## src/rtl/ctrl_pipe_if.sv

```systemverilog
// Decode-side handshake bundle: one decoded LC-3b instruction offered to the control pipeline.
interface ctrl_pipe_if;
  logic       in_valid;
  logic       in_ready;
  logic [3:0] opcode;
  logic       imm_bit;
  logic [2:0] dest;
  logic [2:0] src1;
  logic [2:0] src2;

  modport master (output in_valid, opcode, imm_bit, dest, src1, src2, input in_ready);
  modport slave  (input in_valid, opcode, imm_bit, dest, src1, src2, output in_ready);
endinterface

```

## src/rtl/ctrl_pipe.sv

```systemverilog
// LC-3b decode-to-writeback control pipeline: decodes a control word and carries it through
// NUM_STAGES registered stages with load-use stall, memory-stage stall and branch flush.
module ctrl_pipe #(
  parameter int NUM_STAGES = 4,
  parameter int MEM_STAGE  = 1,
  parameter int CW_W       = 11
) (
  input  logic                       clk,
  input  logic                       rst_n,
  ctrl_pipe_if.slave                 dec,
  input  logic                       mem_stall,
  input  logic                       flush,
  output logic                       illegal,
  output logic [NUM_STAGES-1:0]      stage_valid,
  output logic [NUM_STAGES*CW_W-1:0] stage_ctrl,
  output logic [NUM_STAGES*3-1:0]    stage_dest
);

  typedef enum logic [3:0] {
    OP_BR  = 4'b0000,
    OP_ADD = 4'b0001,
    OP_AND = 4'b0101,
    OP_LDR = 4'b0110,
    OP_STR = 4'b0111,
    OP_NOT = 4'b1001
  } opcode_e;

  typedef enum logic [1:0] {ALU_ADD = 2'b00, ALU_AND = 2'b01, ALU_NOT = 2'b10, ALU_PASS = 2'b11} alu_e;

  typedef struct packed {
    logic       br_en;
    logic [1:0] addr2mux_sel;
    logic       addr1mux_sel;
    logic       mem_write;
    logic       mem_read;
    logic       load_cc;
    logic       load_regfile;
    logic       sr2mux_sel;
    alu_e       aluop;
  } cw_t;

  typedef struct packed {
    logic       valid;
    cw_t        cw;
    logic [2:0] dest;
  } slot_t;

  localparam slot_t BUBBLE = '0;

  slot_t stage_q [NUM_STAGES];
  slot_t stage_d [NUM_STAGES];
  logic  illegal_q, illegal_d;

  cw_t  dec_cw;
  logic src1_used, src2_used, op_known;
  logic hazard, accept;

  // NOTE: every signal gets a default at the top of an always_comb so no path leaves it
  // unassigned; a missing default is how latches get inferred.
  always_comb begin
    dec_cw    = '0;
    src1_used = 1'b0;
    src2_used = 1'b0;
    op_known  = 1'b1;
    case (dec.opcode)
      OP_ADD, OP_AND: begin
        dec_cw.aluop        = (dec.opcode == OP_AND) ? ALU_AND : ALU_ADD;
        dec_cw.sr2mux_sel   = dec.imm_bit;
        dec_cw.load_regfile = 1'b1;
        dec_cw.load_cc      = 1'b1;
        src1_used           = 1'b1;
        src2_used           = !dec.imm_bit;
      end
      OP_NOT: begin
        dec_cw.aluop        = ALU_NOT;
        dec_cw.load_regfile = 1'b1;
        dec_cw.load_cc      = 1'b1;
        src1_used           = 1'b1;
      end
      OP_LDR: begin
        dec_cw.aluop        = ALU_PASS;
        dec_cw.mem_read     = 1'b1;
        dec_cw.load_regfile = 1'b1;
        dec_cw.load_cc      = 1'b1;
        dec_cw.addr1mux_sel = 1'b1;
        dec_cw.addr2mux_sel = 2'b01;
        src1_used           = 1'b1;
      end
      OP_STR: begin
        dec_cw.aluop        = ALU_PASS;
        dec_cw.mem_write    = 1'b1;
        dec_cw.addr1mux_sel = 1'b1;
        dec_cw.addr2mux_sel = 2'b01;
        src1_used           = 1'b1;
        src2_used           = 1'b1;
      end
      OP_BR: begin
        dec_cw.br_en        = 1'b1;
        dec_cw.addr2mux_sel = 2'b10;
      end
      default: op_known = 1'b0;
    endcase
  end

  // A load sitting in stage 0 cannot forward its data to an instruction entering this cycle.
  assign hazard = stage_q[0].valid && stage_q[0].cw.mem_read &&
                  ((src1_used && (stage_q[0].dest == dec.src1)) ||
                   (src2_used && (stage_q[0].dest == dec.src2)));

  assign dec.in_ready = !hazard && !mem_stall && !flush;
  assign accept       = dec.in_valid && dec.in_ready;
  assign illegal_d    = accept && !op_known;

  always_comb begin
    stage_d = stage_q;
    if (accept) begin
      stage_d[0] = '{valid: 1'b1, cw: dec_cw, dest: dec.dest};
    end else if (flush || !mem_stall) begin
      stage_d[0] = BUBBLE;
    end
    // Stages up to the memory stage freeze on mem_stall; the one after it takes a bubble.
    for (int k = 1; k < NUM_STAGES; k++) begin
      if (k <= MEM_STAGE) begin
        if (!mem_stall) stage_d[k] = stage_q[k-1];
      end else if ((k == MEM_STAGE + 1) && mem_stall) begin
        stage_d[k] = BUBBLE;
      end else begin
        stage_d[k] = stage_q[k-1];
      end
    end
  end

  // NOTE: these are pipeline registers, not a RAM, so every entry is cleared by the async
  // reset; all state updates here use non-blocking assignments.
  always_ff @(posedge clk or negedge rst_n) begin
    if (!rst_n) begin
      for (int k = 0; k < NUM_STAGES; k++) stage_q[k] <= BUBBLE;
      illegal_q <= 1'b0;
    end else begin
      stage_q   <= stage_d;
      illegal_q <= illegal_d;
    end
  end

  assign illegal = illegal_q;

  for (genvar k = 0; k < NUM_STAGES; k++) begin : g_out
    assign stage_valid[k]               = stage_q[k].valid;
    assign stage_ctrl[k*CW_W +: CW_W]   = CW_W'(stage_q[k].cw);
    assign stage_dest[k*3 +: 3]         = stage_q[k].dest;
  end

endmodule

```

## src/flat_wrapper.sv

```systemverilog
// flat-port wrapper written by rule: the top's interface ports become plain ports
module ctrl_pipe_flat 
#(
  parameter int NUM_STAGES = 4,
  parameter int MEM_STAGE  = 1,
  parameter int CW_W       = 11
)
  (clk, rst_n, mem_stall, flush, illegal, stage_valid, stage_ctrl, stage_dest, dec_in_valid, dec_opcode, dec_imm_bit, dec_dest, dec_src1, dec_src2, dec_in_ready);
  ctrl_pipe_if dec_i ();
  input  logic clk;
  input  logic rst_n;
  input  logic mem_stall;
  input  logic flush;
  output logic illegal;
  output logic [NUM_STAGES-1:0] stage_valid;
  output logic [NUM_STAGES*CW_W-1:0] stage_ctrl;
  output logic [NUM_STAGES*3-1:0] stage_dest;
  input wire logic [$bits(dec_i.in_valid)-1:0] dec_in_valid;
  input wire logic [$bits(dec_i.opcode)-1:0] dec_opcode;
  input wire logic [$bits(dec_i.imm_bit)-1:0] dec_imm_bit;
  input wire logic [$bits(dec_i.dest)-1:0] dec_dest;
  input wire logic [$bits(dec_i.src1)-1:0] dec_src1;
  input wire logic [$bits(dec_i.src2)-1:0] dec_src2;
  output wire logic [$bits(dec_i.in_ready)-1:0] dec_in_ready;
  assign dec_i.in_valid = dec_in_valid;
  assign dec_i.opcode = dec_opcode;
  assign dec_i.imm_bit = dec_imm_bit;
  assign dec_i.dest = dec_dest;
  assign dec_i.src1 = dec_src1;
  assign dec_i.src2 = dec_src2;
  assign dec_in_ready = dec_i.in_ready;
  ctrl_pipe #(.NUM_STAGES(NUM_STAGES), .MEM_STAGE(MEM_STAGE), .CW_W(CW_W)) u_core (.clk(clk), .rst_n(rst_n), .dec(dec_i), .mem_stall(mem_stall), .flush(flush), .illegal(illegal), .stage_valid(stage_valid), .stage_ctrl(stage_ctrl), .stage_dest(stage_dest));
endmodule
```

## config.mk

```make
export PLATFORM = ihp-sg13g2
export DESIGN_NAME = ctrl_pipe_flat
export DESIGN_NICKNAME = d
export VERILOG_FILES = /design/src/rtl/ctrl_pipe_if.sv /design/src/rtl/ctrl_pipe.sv /design/src/flat_wrapper.sv
export SDC_FILE = /design/constraint.sdc
export NUM_CORES = 1
export LEC_CHECK = 0
export BUFFER_PORTS_ARGS = -buffer_cell sg13g2_buf_2
export CAP_MARGIN = 25
export CORE_ASPECT_RATIO = 1.1
export CORE_UTILIZATION = 35
export CTS_CLUSTER_SIZE = 4
export DETAILED_ROUTE_END_ITERATION = 10
export RECOVER_POWER = 100
export SLEW_MARGIN = 40
export SYNTH_ARGS = -nofsm -noshare
export SYNTH_HDL_FRONTEND = slang
export SYNTH_SLANG_ARGS = --single-unit
```

## constraint.sdc

```tcl
create_clock -name clk -period 1.11 [get_ports clk]
set_input_delay 0.1665 -clock clk [delete_from_list [all_inputs] [get_ports clk]]
set_output_delay 0.1665 -clock clk [all_outputs]
set_load 0.02 [all_outputs]
```

## ihp-sg13g2_excerpts/config.mk

```make
# Some lines of ihp-sg13g2/config.mk
# The design's config.mk overrides what is set with ?=.
export DONT_USE_CELLS += \
sg13g2_lgcp_1 \
sg13g2_sighold \
sg13g2_slgcp_1 \
sg13g2_dfrbp_2
export MIN_ROUTING_LAYER    ?= Metal2
export MAX_ROUTING_LAYER    ?= Metal5
```

## ihp-sg13g2_excerpts/tech.lef

```lef
# Some lines of ihp-sg13g2/lef/sg13g2_tech.lef
LAYER Metal1
  TYPE ROUTING ;
  DIRECTION HORIZONTAL ;
  PITCH 0.42 ;
  WIDTH 0.16 ;
END Metal1
LAYER Metal2
  TYPE ROUTING ;
  DIRECTION VERTICAL ;
  PITCH 0.48 ;
  WIDTH 0.20 ;
END Metal2
LAYER Metal3
  TYPE ROUTING ;
  DIRECTION HORIZONTAL ;
  PITCH 0.42 ;
  WIDTH 0.20 ;
END Metal3
LAYER Metal4
  TYPE ROUTING ;
  DIRECTION VERTICAL ;
  PITCH 0.48 ;
  WIDTH 0.20 ;
END Metal4
LAYER Metal5
  TYPE ROUTING ;
  DIRECTION HORIZONTAL ;
  PITCH 0.42 ;
  WIDTH 0.20 ;
END Metal5
# Some lines of ihp-sg13g2/lef/sg13g2_stdcell.lef
SITE CoreSite
  CLASS CORE ;
  SIZE 0.48 BY 3.78 ;
END CoreSite
```

## ihp-sg13g2_excerpts/setRC.tcl

```tcl
# Some lines of ihp-sg13g2/setRC.tcl
# kohm/um and pF/um, for estimates until the routed wires are extracted.
set_layer_rc -layer Metal2 -resistance 2.53519E-03 -capacitance 1.69121E-04
set_layer_rc -layer Metal3 -resistance 1.54329E-03 -capacitance 1.82832E-04
set_layer_rc -layer Metal4 -resistance 6.31424E-04 -capacitance 1.66454E-04
set_layer_rc -layer Metal5 -resistance 6.84051E-04 -capacitance 8.57431E-05
set_wire_rc -signal -resistance 2.07259E-03 -capacitance 1.73072E-04
set_wire_rc -clock -resistance 2.48603E-03 -capacitance 1.44812E-04
```

## ihp-sg13g2_excerpts/cells.lib

```liberty
/* Parts of the Liberty data used for synthesis and timing (excerpt, values as in the source).
   Cells: for some kinds of gate, the type with the most total area after synthesis of the first
   run. It also covers part of the worst setup path after synthesis of the first run. Delay tables
   are given for some arcs of that path, cut to the rows and columns near its slews and loads. Of an
   arc's conditions, only those that set its delay on the path are kept. Other cells, attributes and
   tables are omitted. */
/* ihp-sg13g2/lib/sg13g2_stdcell_typ_1p20V_25C.lib */
library (sg13g2_stdcell_typ_1p20V_25C) {
  delay_model : table_lookup;
  capacitive_load_unit (1,pf);
  leakage_power_unit : "1pW";
  time_unit : "1ns";
  voltage_unit : "1V";
  nom_temperature : 25;
  nom_voltage : 1.2;
  operating_conditions (sg13g2_stdcell_typ_1p20V_25C) {
    process : 1;
    temperature : 25;
    voltage : 1.2;
  }
  lu_table_template (TIMING_DELAY_7x7ds1) {
    variable_1 : input_net_transition;
    variable_2 : total_output_net_capacitance;
  }
  cell (sg13g2_a22oi_1) {
    area : 10.8486;
    pin (Y) {
      direction : "output";
      function : "!((A1*A2)+(B1*B2))";
      timing () {
        related_pin : "B2";
        timing_sense : negative_unate;
        timing_type : combinational;
        when : "(A1 * !A2)";
        cell_fall (TIMING_DELAY_7x7ds1) {
          index_1 ("0.0186, 0.0966");
          index_2 ("0.001, 0.0234");
          values ( \
            "0.0346027, 0.128508", \
            "0.0598503, 0.170419" \
          );
        }
      }
    }
    pin (A1) {
      direction : "input";
      capacitance : 0.00310361;
    }
    pin (A2) {
      direction : "input";
      capacitance : 0.00309569;
    }
    pin (B1) {
      direction : "input";
      capacitance : 0.00303787;
    }
    pin (B2) {
      direction : "input";
      capacitance : 0.00301539;
    }
  }
  cell (sg13g2_buf_1) {
    area : 7.2576;
    cell_leakage_power : 110.317;
    pin (X) {
      direction : "output";
      function : "A";
    }
    pin (A) {
      direction : "input";
      capacitance : 0.00226339;
    }
  }
  cell (sg13g2_buf_8) {
    area : 23.5872;
    pin (X) {
      direction : "output";
      function : "A";
      timing () {
        related_pin : "A";
        timing_sense : positive_unate;
        timing_type : combinational;
        cell_rise (TIMING_DELAY_7x7ds1) {
          index_1 ("0.0966, 0.174");
          index_2 ("0.001, 0.1872");
          values ( \
            "0.0936785, 0.167695", \
            "0.118276, 0.194256" \
          );
        }
      }
    }
    pin (A) {
      direction : "input";
      capacitance : 0.00856578;
    }
  }
  cell (sg13g2_dfrbpq_1) {
    area : 48.9888;
    cell_leakage_power : 510.516;
    pin (Q) {
      direction : "output";
      function : "IQ";
      timing () {
        related_pin : "CLK";
        timing_sense : non_unate;
        timing_type : rising_edge;
        cell_fall (TIMING_DELAY_7x7ds1) {
          index_1 ("0.0186, 0.0966, 0.174");
          index_2 ("0.0234, 0.039");
          values ( \
            "0.209118, 0.243731", \
            "0.246853, 0.281603", \
            "0.272107, 0.306819" \
          );
        }
      }
    }
    pin (CLK) {
      direction : "input";
      capacitance : 0.00276968;
    }
    pin (D) {
      direction : "input";
      capacitance : 0.00141962;
    }
    pin (RESET_B) {
      direction : "input";
      capacitance : 0.00508666;
    }
    ff (IQ,IQN) {
      clear : "RESET_B'";
      clocked_on : "CLK";
      next_state : "D";
    }
  }
  cell (sg13g2_mux2_1) {
    area : 18.144;
    cell_leakage_power : 246.339;
    pin (X) {
      direction : "output";
      function : "(!S*A0)+(S*A1)";
    }
    pin (A0) {
      direction : "input";
      capacitance : 0.00278055;
    }
    pin (A1) {
      direction : "input";
      capacitance : 0.00288461;
    }
    pin (S) {
      direction : "input";
      capacitance : 0.00505031;
    }
  }
  cell (sg13g2_nor2b_1) {
    area : 9.072;
    cell_leakage_power : 130.258;
    pin (Y) {
      direction : "output";
      function : "!(A+!B_N)";
      timing () {
        related_pin : "A";
        timing_sense : negative_unate;
        timing_type : combinational;
        cell_fall (TIMING_DELAY_7x7ds1) {
          index_1 ("0.0186, 0.0966, 0.174");
          index_2 ("0.001, 0.0234");
          values ( \
            "0.0218649, 0.0737125", \
            "0.0430792, 0.119788", \
            "0.0544813, 0.15415" \
          );
        }
      }
    }
    pin (A) {
      direction : "input";
      capacitance : 0.00292348;
    }
    pin (B_N) {
      direction : "input";
      capacitance : 0.00226593;
    }
  }
  cell (sg13g2_nor4_2) {
    area : 21.7728;
    pin (Y) {
      direction : "output";
      function : "!(A+B+C+D)";
      timing () {
        related_pin : "B";
        timing_sense : negative_unate;
        timing_type : combinational;
        cell_rise (TIMING_DELAY_7x7ds1) {
          index_1 ("0.0186, 0.0966");
          index_2 ("0.001, 0.0468");
          values ( \
            "0.106402, 0.381209", \
            "0.131772, 0.407908" \
          );
        }
      }
    }
    pin (A) {
      direction : "input";
      capacitance : 0.00575888;
    }
    pin (B) {
      direction : "input";
      capacitance : 0.00571716;
    }
    pin (C) {
      direction : "input";
      capacitance : 0.00567206;
    }
    pin (D) {
      direction : "input";
      capacitance : 0.00553397;
    }
  }
  cell (sg13g2_o21ai_1) {
    area : 9.072;
    cell_leakage_power : 126.64;
    pin (Y) {
      direction : "output";
      function : "!((A1+A2)*B1)";
    }
    pin (A1) {
      direction : "input";
      capacitance : 0.00337155;
    }
    pin (A2) {
      direction : "input";
      capacitance : 0.0033406;
    }
    pin (B1) {
      direction : "input";
      capacitance : 0.00320963;
    }
  }
  cell (sg13g2_xor2_1) {
    area : 14.5152;
    pin (X) {
      direction : "output";
      function : "(A^B)";
      timing () {
        related_pin : "A";
        timing_sense : positive_unate;
        timing_type : combinational;
        when : "!B";
        cell_fall (TIMING_DELAY_7x7ds1) {
          index_1 ("0.0966, 0.174");
          index_2 ("0.001, 0.0234");
          values ( \
            "0.116582, 0.179129", \
            "0.136023, 0.200303" \
          );
        }
      }
    }
    pin (A) {
      direction : "input";
      capacitance : 0.00574527;
    }
    pin (B) {
      direction : "input";
      capacitance : 0.00513561;
    }
  }
}
```

# Use of the excerpt's cells after synthesis of the first run
# synth_cells_by_type
lib_cell	count	total_area_um2
dfrbpq_1	49	2400.5
mux2_1	12	217.7
buf_1	27	196.0
nor2b_1	17	154.2
o21ai_1	14	127.0
xor2_1	4	58.1
buf_8	1	23.6
nor4_2	1	21.8
a22oi_1	2	21.7
types not in the excerpt (17)	45	399.2
total	172	3619.7

# Slew, load and delay along the worst setup path after synthesis of the first run
# No wires, ideal clock.
# synth_launch
path_kind	register to output
launch_clk_at_ns	0.0000
# synth_path_arcs
lib_cell	pins	edges	input_slew_ns	load_pF	arc_delay_ns	t_out_ns
dfrbpq_1	CLK -> Q	rise -> fall	0.0000	0.0368	0.2299	0.2299
xor2_1	A -> X	fall -> fall	0.1187	0.0057	0.1354	0.3654
nor4_2	B -> Y	fall -> rise	0.0690	0.0031	0.1353	0.5007
a22oi_1	B2 -> Y	rise -> fall	0.0926	0.0055	0.0804	0.5811
nor2_2	B -> Y	fall -> rise	0.0702	0.0191	0.1070	0.6880
buf_8	A -> X	rise -> rise	0.1026	0.0337	0.1086	0.7966
nor2b_1	A -> Y	rise -> fall	0.0338	0.0200	0.0741	0.8707
# synth_capture
arrival_ns	0.8707
required_ns	0.9435
setup_slack_ns	0.0728

==> results.md, run 1 <==
* Maximum VDD drop at about 7200 µV
* Unique masters post-synth at 26
* Static leakage at 356 nW
* Critical-path maximum fanout at 2
* Final-report setup violation count at 1
* Total track usage at 0.0524
* CP Launch Point: u_core.stage_dest[2]
* Yosys Warn Count at 1
* Mapped Avg Cell Area at 21.0 µm²
* CP startpoint kind: flop
* Max-slew violations at 0
* Critical Path AT at 0.96 ns
* Reg2Reg Depth at 7
* Status: finished, violations left
* Crit path required time at 0.94 ns
* R2R Path End: u_core.stage_valid[0]
* DP Area at 4270 µm²
* Synth top area share at 0.663
* Share of cells above drive strength 1 at 0.142
* Root buf cell: buf_4
* HP Class: in -> reg
* Routability cong. at 0.494
* Slew HR at 0.910
* Final core occ at 0.443
* Synth Instances at about 170
* Commonest cells in the netlist: 49 x dfrbpq_1, 27 x buf_1, 17 x nand2_1, 17 x nor2b_1, 14 x o21ai_1
* Fmax at between 800 and 900 MHz
* # nets final at 275
* Failing checks: negative setup slack
* DP HPWL at 5590 µm
* Seq cells post-synth at 49
* Antenna Cells at 0
* Count leader, synth: dfrbpq_1
* Final Hold Vio Count at 0
* Final period util at 1.02
* Worst setup margin at -0.0210 ns
* # DRC at 0
* Fin area at 4370 µm²
* Starting density of the core at 0.368
* First-pass GRT wire length at 10200 µm
* RR Startpoint: u_core.stage_dest[2]
* DP Worst Slack at ~0.077 ns
* Vias at 1341
* Tmin final at 1.13 ns
* FF+latch area at ~2400 µm²
* Initial antenna violation count at 0
* Iter 0 DRT Violations at 74
* GRT Residual Overflow at 0
* Clock Latency Late Sink at 0.23 ns
* Chip Width at 132 µm
* # hold bufs at CTS at 0
* Sequential fraction of the synthesis area at 0.663
* Wire length per cell at 25.9 µm
* Area grow syn2layout at 20.6%
* Total CTS buffers at 9
* Tap Cells at 0
* Cell Rows at 27
* Filler cells at 626
* CP Class: reg -> out
* Synth area leaders: dfrbpq_1 66%, mux2_1 6.0%, buf_1 5.4%
* Multi-input logic area at 953 µm²
* Worst reg2reg setup slack at 0.07 ns
* Worst-Margin Slew at between 0.2 and 0.25 ns
* Post-Syn Area at 3620 µm²
* Synthesized Nets at 191
* Maxcap violations at 0
* CTS tree: done
* Clk_skew at 0.00732 ns
* Clock sinks at 49
* CP endpoint: dec_in_ready
* Io pins at 81
* Pin count of the biggest net entering global routing at 9
* Port Buffers at 80
* Commonest register cell after synthesis: dfrbpq_1
* RSZ-0062 raised after global routing: yes
* CTS clock-pin slew for the worst setup and hold paths at 0.05 ns
* CTS H-tree depth at 3
* Die area at approximately 19000 µm²
* Antenna-violating nets left at 0
* Pre-antenna DRT Iters at 4
* Die Y at around 140 µm
* Number of max-fanout violations in the final report at 0
* Vias in the first global route at 1410
* Core area at just under 10000 µm²
* Drt total wl at 6760 µm
* Vias per inst at roughly 5.1
* CP Capture Type: output port
* Clock Path Buffers at 2
* Synth area leader: dfrbpq_1
* Power per Cell Area at 766 nW/µm²
==> critical path: stages (launching register included) <==
cell      delay [ns]
dfrbpq_2        0.20
xor2_1          0.10
nor4_2          0.13
a22oi_1         0.09
nor2_2          0.08
nor2b_2         0.06
buf_8           0.08
==> timing repair <==
action / in CTS / in global routing
setup buffers: 4 / 1
endpoints found under the setup margin: 1 / 13
resized for setup: 7 / 2
pin swaps: 4 / 7
==> cells in the final DEF (no fill, tap or decap), types with 3 or more instances in the layout <==
cell type	n
buf_1	84
dfrbpq_1	46
nand2_1	17
buf_2	17
nor2b_1	16
o21ai_1	14
inv_1	12
mux2_1	12
buf_4	9
xor2_1	4
or2_1	3
nand4_1	3
dfrbpq_2	3
==> where the power goes <==
part           switching [mW]  internal [mW]
Clock                   0.375          0.317
Sequential             0.0149           2.43
Combinational           0.117         0.0863
==> through the flow <==
step           hold slack, ns  power (mW)  setup TNS (ns)  cells
2_1_floorplan           0.191        2.58               0    172
3_3_place_gp            0.194        2.69               0    241
3_5_place_dp            0.195        2.69               0    241
4_1_cts                0.0903        3.39         -0.0685    261
5_1_grt                0.0726        3.47          -0.122    261
6_report                0.100        3.34         -0.0210    261
==> final cells by class <==
| class | instances | area share |
|---|---|---|
| Multi-Input combinational cell | 88 | 0.218 |
| Clock buffer | 9 | 0.0299 |
| Inverter | 5 | 0.00623 |
| Clock inverter | 7 | 0.00873 |
| Timing Repair Buffer | 103 | 0.186 |
| Sequential cell | 49 | 0.551 |
==> cells by family after synthesis <==
family                    share of synthesized area
DFF                                           0.663
xor gates and xnor gates                     0.0241
muxes                                        0.0602
and+or+nand+nor                               0.127
buffers and inverters                        0.0747
AOI/OAI and AO/OA                            0.0511
==> per-layer routing <==
layer | wire length, µm | part of all wire | up-vias | global-route usage
Metal2 | 3670 | 0.54 | 574 | 0.137
Metal4 | 27 | 0.0040 | 0 | 0
Metal1 | - | - | 758 | -
Metal3 | 3060 | 0.45 | 9 | 0.0803
Metal5 | 0 | 0 | - | 0
==> state kept, by name, summed over array words and instances (netlist names) <==
| name | cells |
|---|---|
| u_core.stage_ctrl | 32 |
| u_core.stage_dest | 12 |
| u_core.stage_valid | 4 |
| u_core.illegal | 1 |
==> how the worst min path moves through the flow <==
stage,cells past startpoint,endpoint,slack [ns],start
2_1_floorplan,0,u_core.stage_ctrl[33],0.19,u_core.stage_ctrl[22]
3_3_place_gp,0,u_core.stage_ctrl[33],0.19,u_core.stage_ctrl[22]
3_5_place_dp,0,u_core.stage_ctrl[35],0.19,u_core.stage_ctrl[24]
4_1_cts,3,u_core.stage_dest[0],0.09,dec_dest[0]
5_1_grt,3,u_core.stage_dest[0],0.07,dec_dest[0]
6_report,3,u_core.stage_dest[0],0.10,dec_dest[0]
Note: power is estimated with default switching activity, not from simulation.
==> run 2: changes to the inputs <==
ABC_AREA = 1   (was unset)
GPL_TIMING_DRIVEN = 1   (was unset)
==> run 2 against run 1 <==
The run still ends with negative setup slack unresolved. Cell area increased by 1.5%. Global-route usage about the same. Sequential power barely moved. Synthesized cell count grew 11%. Die area increased by 1.4%. Setup slack lost 0.011 ns. Via count grew 7.0%. Sequential share of layout area down 0.79 points. Register-to-register slack is essentially flat. Critical path type unchanged.
==> results.md, run 2 <==
* Commonest cells in the netlist: 49 x dfrbpq_1, 29 x nand2_1, 28 x buf_1
* # nets final at 290 (+5.5%)
* Synth area leader: dfrbpq_1
* Synth top area share at 0.651 (-0.0124)
* Slew HR at 0.902 (-0.00770)
* Commonest non-fill, non-tap cell in the layout: buf_1
* Final Hold Vio Count at 0 (unchanged)
* CTS tree: done
* Starting density of the core at 0.358 (-0.00994)
* Final core occ at 0.429 (-0.0139)
* Worst reg2reg setup slack at 0.07 ns (about the same)
* Clk_skew at 0.00398 ns (-0.00334 ns)
* Share of cells above drive strength 1 at 0.174 (+0.0322)
* Max incr delay on CP at 0.21 ns (about the same)
* Vias at 1435 (+7.0%)
* R2R Path End: u_core.illegal
* Failing checks: negative setup slack
* Hold Path Stages at 3 (unchanged)
* HP Class: in -> reg
* Endpoint, Worst Hold: u_core.stage_dest[2]
* Number of max-fanout violations in the final report at 0 (unchanged)
* Static leakage at 379 nW (+6.4%)
* # DRC at 0 (unchanged)
* Critical Path, Cell by Cell: xnor2_1, nand2_1, nor2b_1, nand2_1, nand2_2, nand2_2, and2_2, buf_8
* Initial antenna violation count at 0 (unchanged)
* Vias per inst at 5.20 (+1.2%)
* Routability cong. at 0.499 (+1.0%)
* Post-Syn Area at 3690 µm² (+1.9%)
* RR Startpoint: u_core.stage_dest[2]
* Hold_sp: dec_dest[2]
* Final period util at 1.03 (+0.00976)
* Pin count of the biggest net entering global routing at 9 (unchanged)
* CP Capture Type: output port
* Worst setup margin at -0.0319 ns (-0.0108 ns)
* Tap Cells at 0 (unchanged)
* GRT Residual Overflow at 0 (unchanged)
* Unique masters post-synth at 25 (-3.8%)
* Filler cells at 674 (+7.7%)
* CTS H-tree depth at 3 (unchanged)
* Crit path required time at 0.94 ns (about the same)
* Drt total wl at 6970 µm (+3.2%)
* Tmin final at 1.14 ns (+0.0108 ns)
* Pre-antenna DRT Iters at 4 (unchanged)
* Clock sinks at 49 (unchanged)
* Synthesized Nets at 210 (+9.9%)
* Synth Instances at 191 (+11%)
* Area grow syn2layout at 20.1%
* Status: finished, violations left
* DP Worst Slack at 0.0428 ns (-0.0342 ns)
* Final-report setup violation count at 1 (unchanged)
* Clock Path Buffers at 2 (unchanged)
* Maxcap violations at 0 (unchanged)
* Sequential fraction of the synthesis area at 0.651 (-0.0124)
* Die area at 19000 µm² (+1.4%)
* Setup TNS at -0.0319 ns (-0.0108 ns)
* Total CTS buffers at 9 (unchanged)
* Multi-input logic area at 969 µm² (+1.7%)
* Clock Latency Late Sink at 0.23 ns (about the same)
* Count leader, synth: dfrbpq_1
* Die Y at 143 µm (+0.71%)
* Critical Path AT at 0.98 ns (+0.02 ns)
* Seq cells post-synth at 49 (unchanged)
* FF+latch area at 2410 µm² (unchanged)
* Mapped Avg Cell Area at 19.3 µm² (-8.2%)
* Chip Width at 133 µm (+0.69%)
* Commonest cells after routing, fill and taps aside: 77 x buf_1, 46 x dfrbpq_1, 28 x nand2_1
* Worst-Margin Slew at 0.246 ns (+0.0193 ns)
* Fmax at 876 MHz (-0.95%)
* Synth area leaders: dfrbpq_1 65%, nand2_1 5.7%, buf_1 5.5%
* Vias in the first global route at 1461 (+3.6%)
* Io pins at 81 (unchanged)
* Total chip power at 3.39 mW (+1.3%)
* Maximum VDD drop at 4210 µV (-42%)
* Antenna-violating nets left at 0 (unchanged)
* Critical-path maximum fanout at 3 (+1)
* Wire length per cell at 25.3 µm (-2.4%)
* Yosys Warn Count at 1 (unchanged)
* CTS clock-pin slew for the worst setup and hold paths at 0.05 ns (about the same)
* First-pass GRT wire length at 10400 µm (+1.7%)
* Cell Rows at 28 (+3.7%)
* Max-slew violations at 0 (unchanged)
* Worst path slowest cell: dfrbpq_2
* Iter 0 DRT Violations at 64 (-14%)
* Antenna Cells at 0 (unchanged)
* RSZ-0062 raised after global routing: yes
* Core area at 10300 µm² (+4.7%)
* Power per Cell Area at 765 nW/µm² (-0.15%)
* Max FFs per register at 32 (unchanged)
* CP Class: reg -> out
* Reg2Reg Depth at 10 (+3)
* Total track usage at 0.0520 (-0.000401)
* CP startpoint kind: flop
* Commonest register cell after synthesis: dfrbpq_1
* Port Buffers at 80 (unchanged)
* # hold bufs at CTS at 0 (unchanged)
* DP HPWL at 5680 µm (+1.6%)
* Root buf cell: buf_4
## run 2: per-stage QoR
| stage | hold slack (ns) | cells | cell area, µm² |
|---|---|---|---|
| finish | 0.109 | 276 | 4430 |
| global route | 0.0809 | 276 | 4430 |
| CTS | 0.0938 | 276 | 4510 |
| detailed placement | 0.196 | 258 | 4320 |
| global placement | 0.194 | 258 | 4320 |
| floorplan | 0.191 | 191 | 3690 |
## run 2: logic make-up after synthesis
kind of cell / count (synthesis) / share of synthesized area
AOI/OAI and AO/OA: 8 / 0.0212
DFF: 49 / 0.651
and+or+nand+nor: 77 / 0.182
muxes: 7 / 0.0344
xor gates and xnor gates: 6 / 0.0236
buffers and inverters: 44 / 0.0880
## run 2: report_power, final
part / switching, mW / total (mW) / internal, mW
logic: 0.142 / 0.229 / 0.0865
clock network: 0.380 / 0.698 / 0.317
registers: 0.0167 / 2.46 / 2.44
## run 2: cell type report
cell class	instances	share of cell area
Timing Repair Buffer	100	0.181
Clock inverter	7	0.00860
Inverter	13	0.0188
Multi-Input combinational cell	98	0.219
Clock buffer	9	0.0295
Sequential cell	49	0.543
## run 2: worst max-delay path by stage
stage                    startpoint                    end  slack (ns)  cells after the start
3_3_place_gp          dec_opcode[3]  u_core.stage_valid[0]        0.09                     10
5_1_grt        u_core.stage_dest[2]           dec_in_ready       -0.13                      8
6_report       u_core.stage_dest[2]           dec_in_ready       -0.03                      8
2_1_floorplan  u_core.stage_dest[1]           dec_in_ready        0.09                      8
3_5_place_dp          dec_opcode[3]           dec_in_ready        0.04                      9
4_1_cts        u_core.stage_dest[1]           dec_in_ready       -0.05                      8
## run 2: worst max-delay path: cells and delay by family (launching register included)
family / cells / cell delay, ns
XOR/XNOR: 1 / 0.09
buffers and inverters: 1 / 0.08
flip-flops: 1 / 0.21
AND/OR/NAND/NOR: 6 / 0.37
## run 2: timing repair
action | CTS | global route
setup buffers | 2 | 0
endpoints found under the setup margin | 1 | 8
pin swaps | 0 | 2
gates resized for setup | 3 | 4
## run 2: layer usage
layer,global-route usage,vias up,wire length (µm)
Metal2,0.136,622,3690
Metal3,0.0795,17,3170
Metal5,0,-,0
Metal4,0,0,121
Metal1,-,796,-
==> run 3: changes to the inputs <==
SKIP_CTS_REPAIR_TIMING = 1   (was unset)
==> run 3 against run 2 <==
Highest routed layer unchanged. The flow still finishes with violations (negative setup slack). Routed wire length rose by 1.2%. Fmax fell by 3.2%. Largest cell class unchanged. Register-to-register slack improved by 0.09 ns. Largest power group unchanged. Total power rose by 0.40%. Utilization rose by 1.1 points. Non-clock buffer count rose by 3. Via count did not move. Die area did not move. Global-route usage barely moved. Clock skew rose by 0.00081 ns. Sequential cell count did not move.
==> results.md, run 3 (same netlist as run 2, synthesis figures left out) <==
* Vias in the first global route at 1448 (-0.89%)
* Total CTS buffers at 9 (unchanged)
* Critical path's top delay family: simple AND/OR/NAND/NOR gates
* Clock sinks at 49 (unchanged)
* HP Class: in -> reg
* Wire length per cell at 25.3 µm (+0.14%)
* Slew HR at 0.905 (+0.00264)
* # nets final at 293 (+1.0%)
* Cell Rows at 28 (unchanged)
* Clock Path Buffers at 2 (unchanged)
* FF+latch area at 2410 µm² (unchanged)
* Pin count of the biggest net entering global routing at 9 (unchanged)
* Pre-antenna DRT Iters at 4 (unchanged)
* CP startpoint kind: flop
* Initial antenna violation count at 0 (unchanged)
* Filler cells at 642 (-4.7%)
* Io pins at 81 (unchanged)
* Critical Path AT at 1.01 ns (+0.03 ns)
* CP Capture Type: output port
* Worst path slowest cell: dfrbpq_2
* Failing checks: negative setup slack
* Critical Path, Cell by Cell: xnor2_1, nand2_1, nor2b_1, nand2_1, nand2_2, nand2_2, and2_2, buf_8
* CTS tree: done
* Antenna-violating nets left at 0 (unchanged)
* Critical-path maximum fanout at 5 (+2)
* Root buf cell: buf_4
* First-pass GRT wire length at 10300 µm (-0.41%)
* Fin area at 4550 µm² (+2.6%)
* Multi-input logic area at 969 µm² (unchanged)
* Chip Width at 133 µm (unchanged)
* Static leakage at 381 nW (+0.39%)
* Commonest non-fill, non-tap cell in the layout: buf_2
* Vias at 1435 (unchanged)
* Vias per inst at 5.14 (-1.1%)
* Share of cells above drive strength 1 at 0.387 (+0.213)
* DP Worst Slack at 0.0428 ns (unchanged)
* Tap Cells at 0 (unchanged)
* Worst setup margin at -0.0699 ns (-0.0380 ns)
* GRT Residual Overflow at 0 (unchanged)
* Routability cong. at 0.499 (unchanged)
* Crit path buf inv count at 1 (unchanged)
* Drt total wl at 7060 µm (+1.2%)
* Final Hold Vio Count at 0 (unchanged)
* Final-report setup violation count at 1 (unchanged)
* Fmax at 848 MHz (-3.2%)
* Max FFs per register at 32 (unchanged)
* Worst-Margin Slew at 0.239 ns (-0.00663 ns)
* Die Y at 143 µm (unchanged)
* Core area at 10300 µm² (unchanged)
* Die area at 19000 µm² (unchanged)
* DP HPWL at 5680 µm (unchanged)
* Area grow syn2layout at 23.2%
* Port Buffers at 80 (unchanged)
* CTS H-tree depth at 3 (unchanged)
* Routed Metal3 length at 3200 µm (+1.1%)
* CTS clock-pin slew for the worst setup and hold paths at 0.05 ns (about the same)
* Clk_skew at 0.00479 ns (+0.000813 ns)
* Tmin final at 1.18 ns (+0.0380 ns)
* Crit path required time at 0.94 ns (about the same)
* Starting density of the core at 0.358 (unchanged)
* Power per Cell Area at 748 nW/µm² (-2.2%)
* CP Class: reg -> out
* Commonest cells after routing, fill and taps aside: 81 x buf_2, 46 x dfrbpq_1, 28 x nand2_1
* Total track usage at 0.0517 (-0.000326)
* Final period util at 1.06 (+0.0343)
* Routed length on Metal2 at 3820 µm (+3.6%)
* Max-slew violations at 0 (unchanged)
* Maximum VDD drop at 3500 µV (-17%)
* DP Area at 4320 µm² (unchanged)
* Max incr delay on CP at 0.21 ns (about the same)
* RSZ-0062 raised after global routing: yes
* Clock Latency Late Sink at 0.23 ns (about the same)
* Status: finished, violations left
* Iter 0 DRT Violations at 69 (+7.8%)
* Maxcap violations at 0 (unchanged)
* # DRC at 0 (unchanged)
* DR WL Metal4 at 39 µm (-68%)
* Antenna Cells at 0 (unchanged)
* Number of max-fanout violations in the final report at 0 (unchanged)
## run 3: final timing paths
kind	to	slack, ns	cells after the start	start
max	dec_in_ready	-0.07	8	u_core.stage_dest[2]
min	u_core.stage_dest[2]	0.11	3	dec_dest[2]
max reg2reg	u_core.stage_dest[2]	0.16	10	u_core.stage_dest[2]
min reg2reg	u_core.stage_ctrl[33]	0.21	0	u_core.stage_ctrl[22]
max in group asynchronous	u_core.stage_ctrl[6]	0.39	3	rst_n
min in group asynchronous	u_core.stage_ctrl[40]	0.24	1	rst_n
## run 3: area by class of cell
class                           instances  area share
Clock buffer                            9      0.0287
Sequential cell                        49       0.529
Inverter                               13      0.0184
Timing Repair Buffer                  103       0.202
Multi-Input combinational cell         98       0.213
Clock inverter                          7     0.00838
## run 3: per-stage QoR
step / instances / power [mW] / hold slack, ns / TNS, ns / utilization
after floorplan: 191 / 2.61 / 0.191 / 0 / -
after global placement: 258 / 2.73 / 0.194 / 0 / 0.419
after detailed placement: 258 / 2.74 / 0.196 / 0 / 0.419
after CTS: 274 / 3.43 / 0.0937 / -0.173 / 0.436
after global routing: 279 / 3.52 / 0.0778 / -0.163 / 0.441
final: 279 / 3.40 / 0.105 / -0.0699 / 0.441
## run 3: worst register-to-register path, stage delays in order (launching register included)
cell	delay [ns]
dfrbpq_2	0.21
xnor2_1	0.09
nand2_1	0.06
nor2b_1	0.06
nand2_1	0.06
nand2_2	0.04
nand2_2	0.07
buf_1	0.09
buf_1	0.08
nand4_1	0.04
nand2_1	0.04
## run 3: per-layer routing
layer | vias to the layer above | GRT usage | share of wire
Metal1 | 802 | - | -
Metal3 | 16 | 0.0793 | 0.45
Metal2 | 617 | 0.135 | 0.54
Metal5 | - | 0 | 0
Metal4 | 0 | 0 | 0.0055
## run 3: power by group
group	internal, mW	total (mW)	switching (mW)
combinational	0.0991	0.241	0.142
sequential	2.44	2.46	0.0178
clock	0.318	0.698	0.380
total	2.86	3.40	0.540
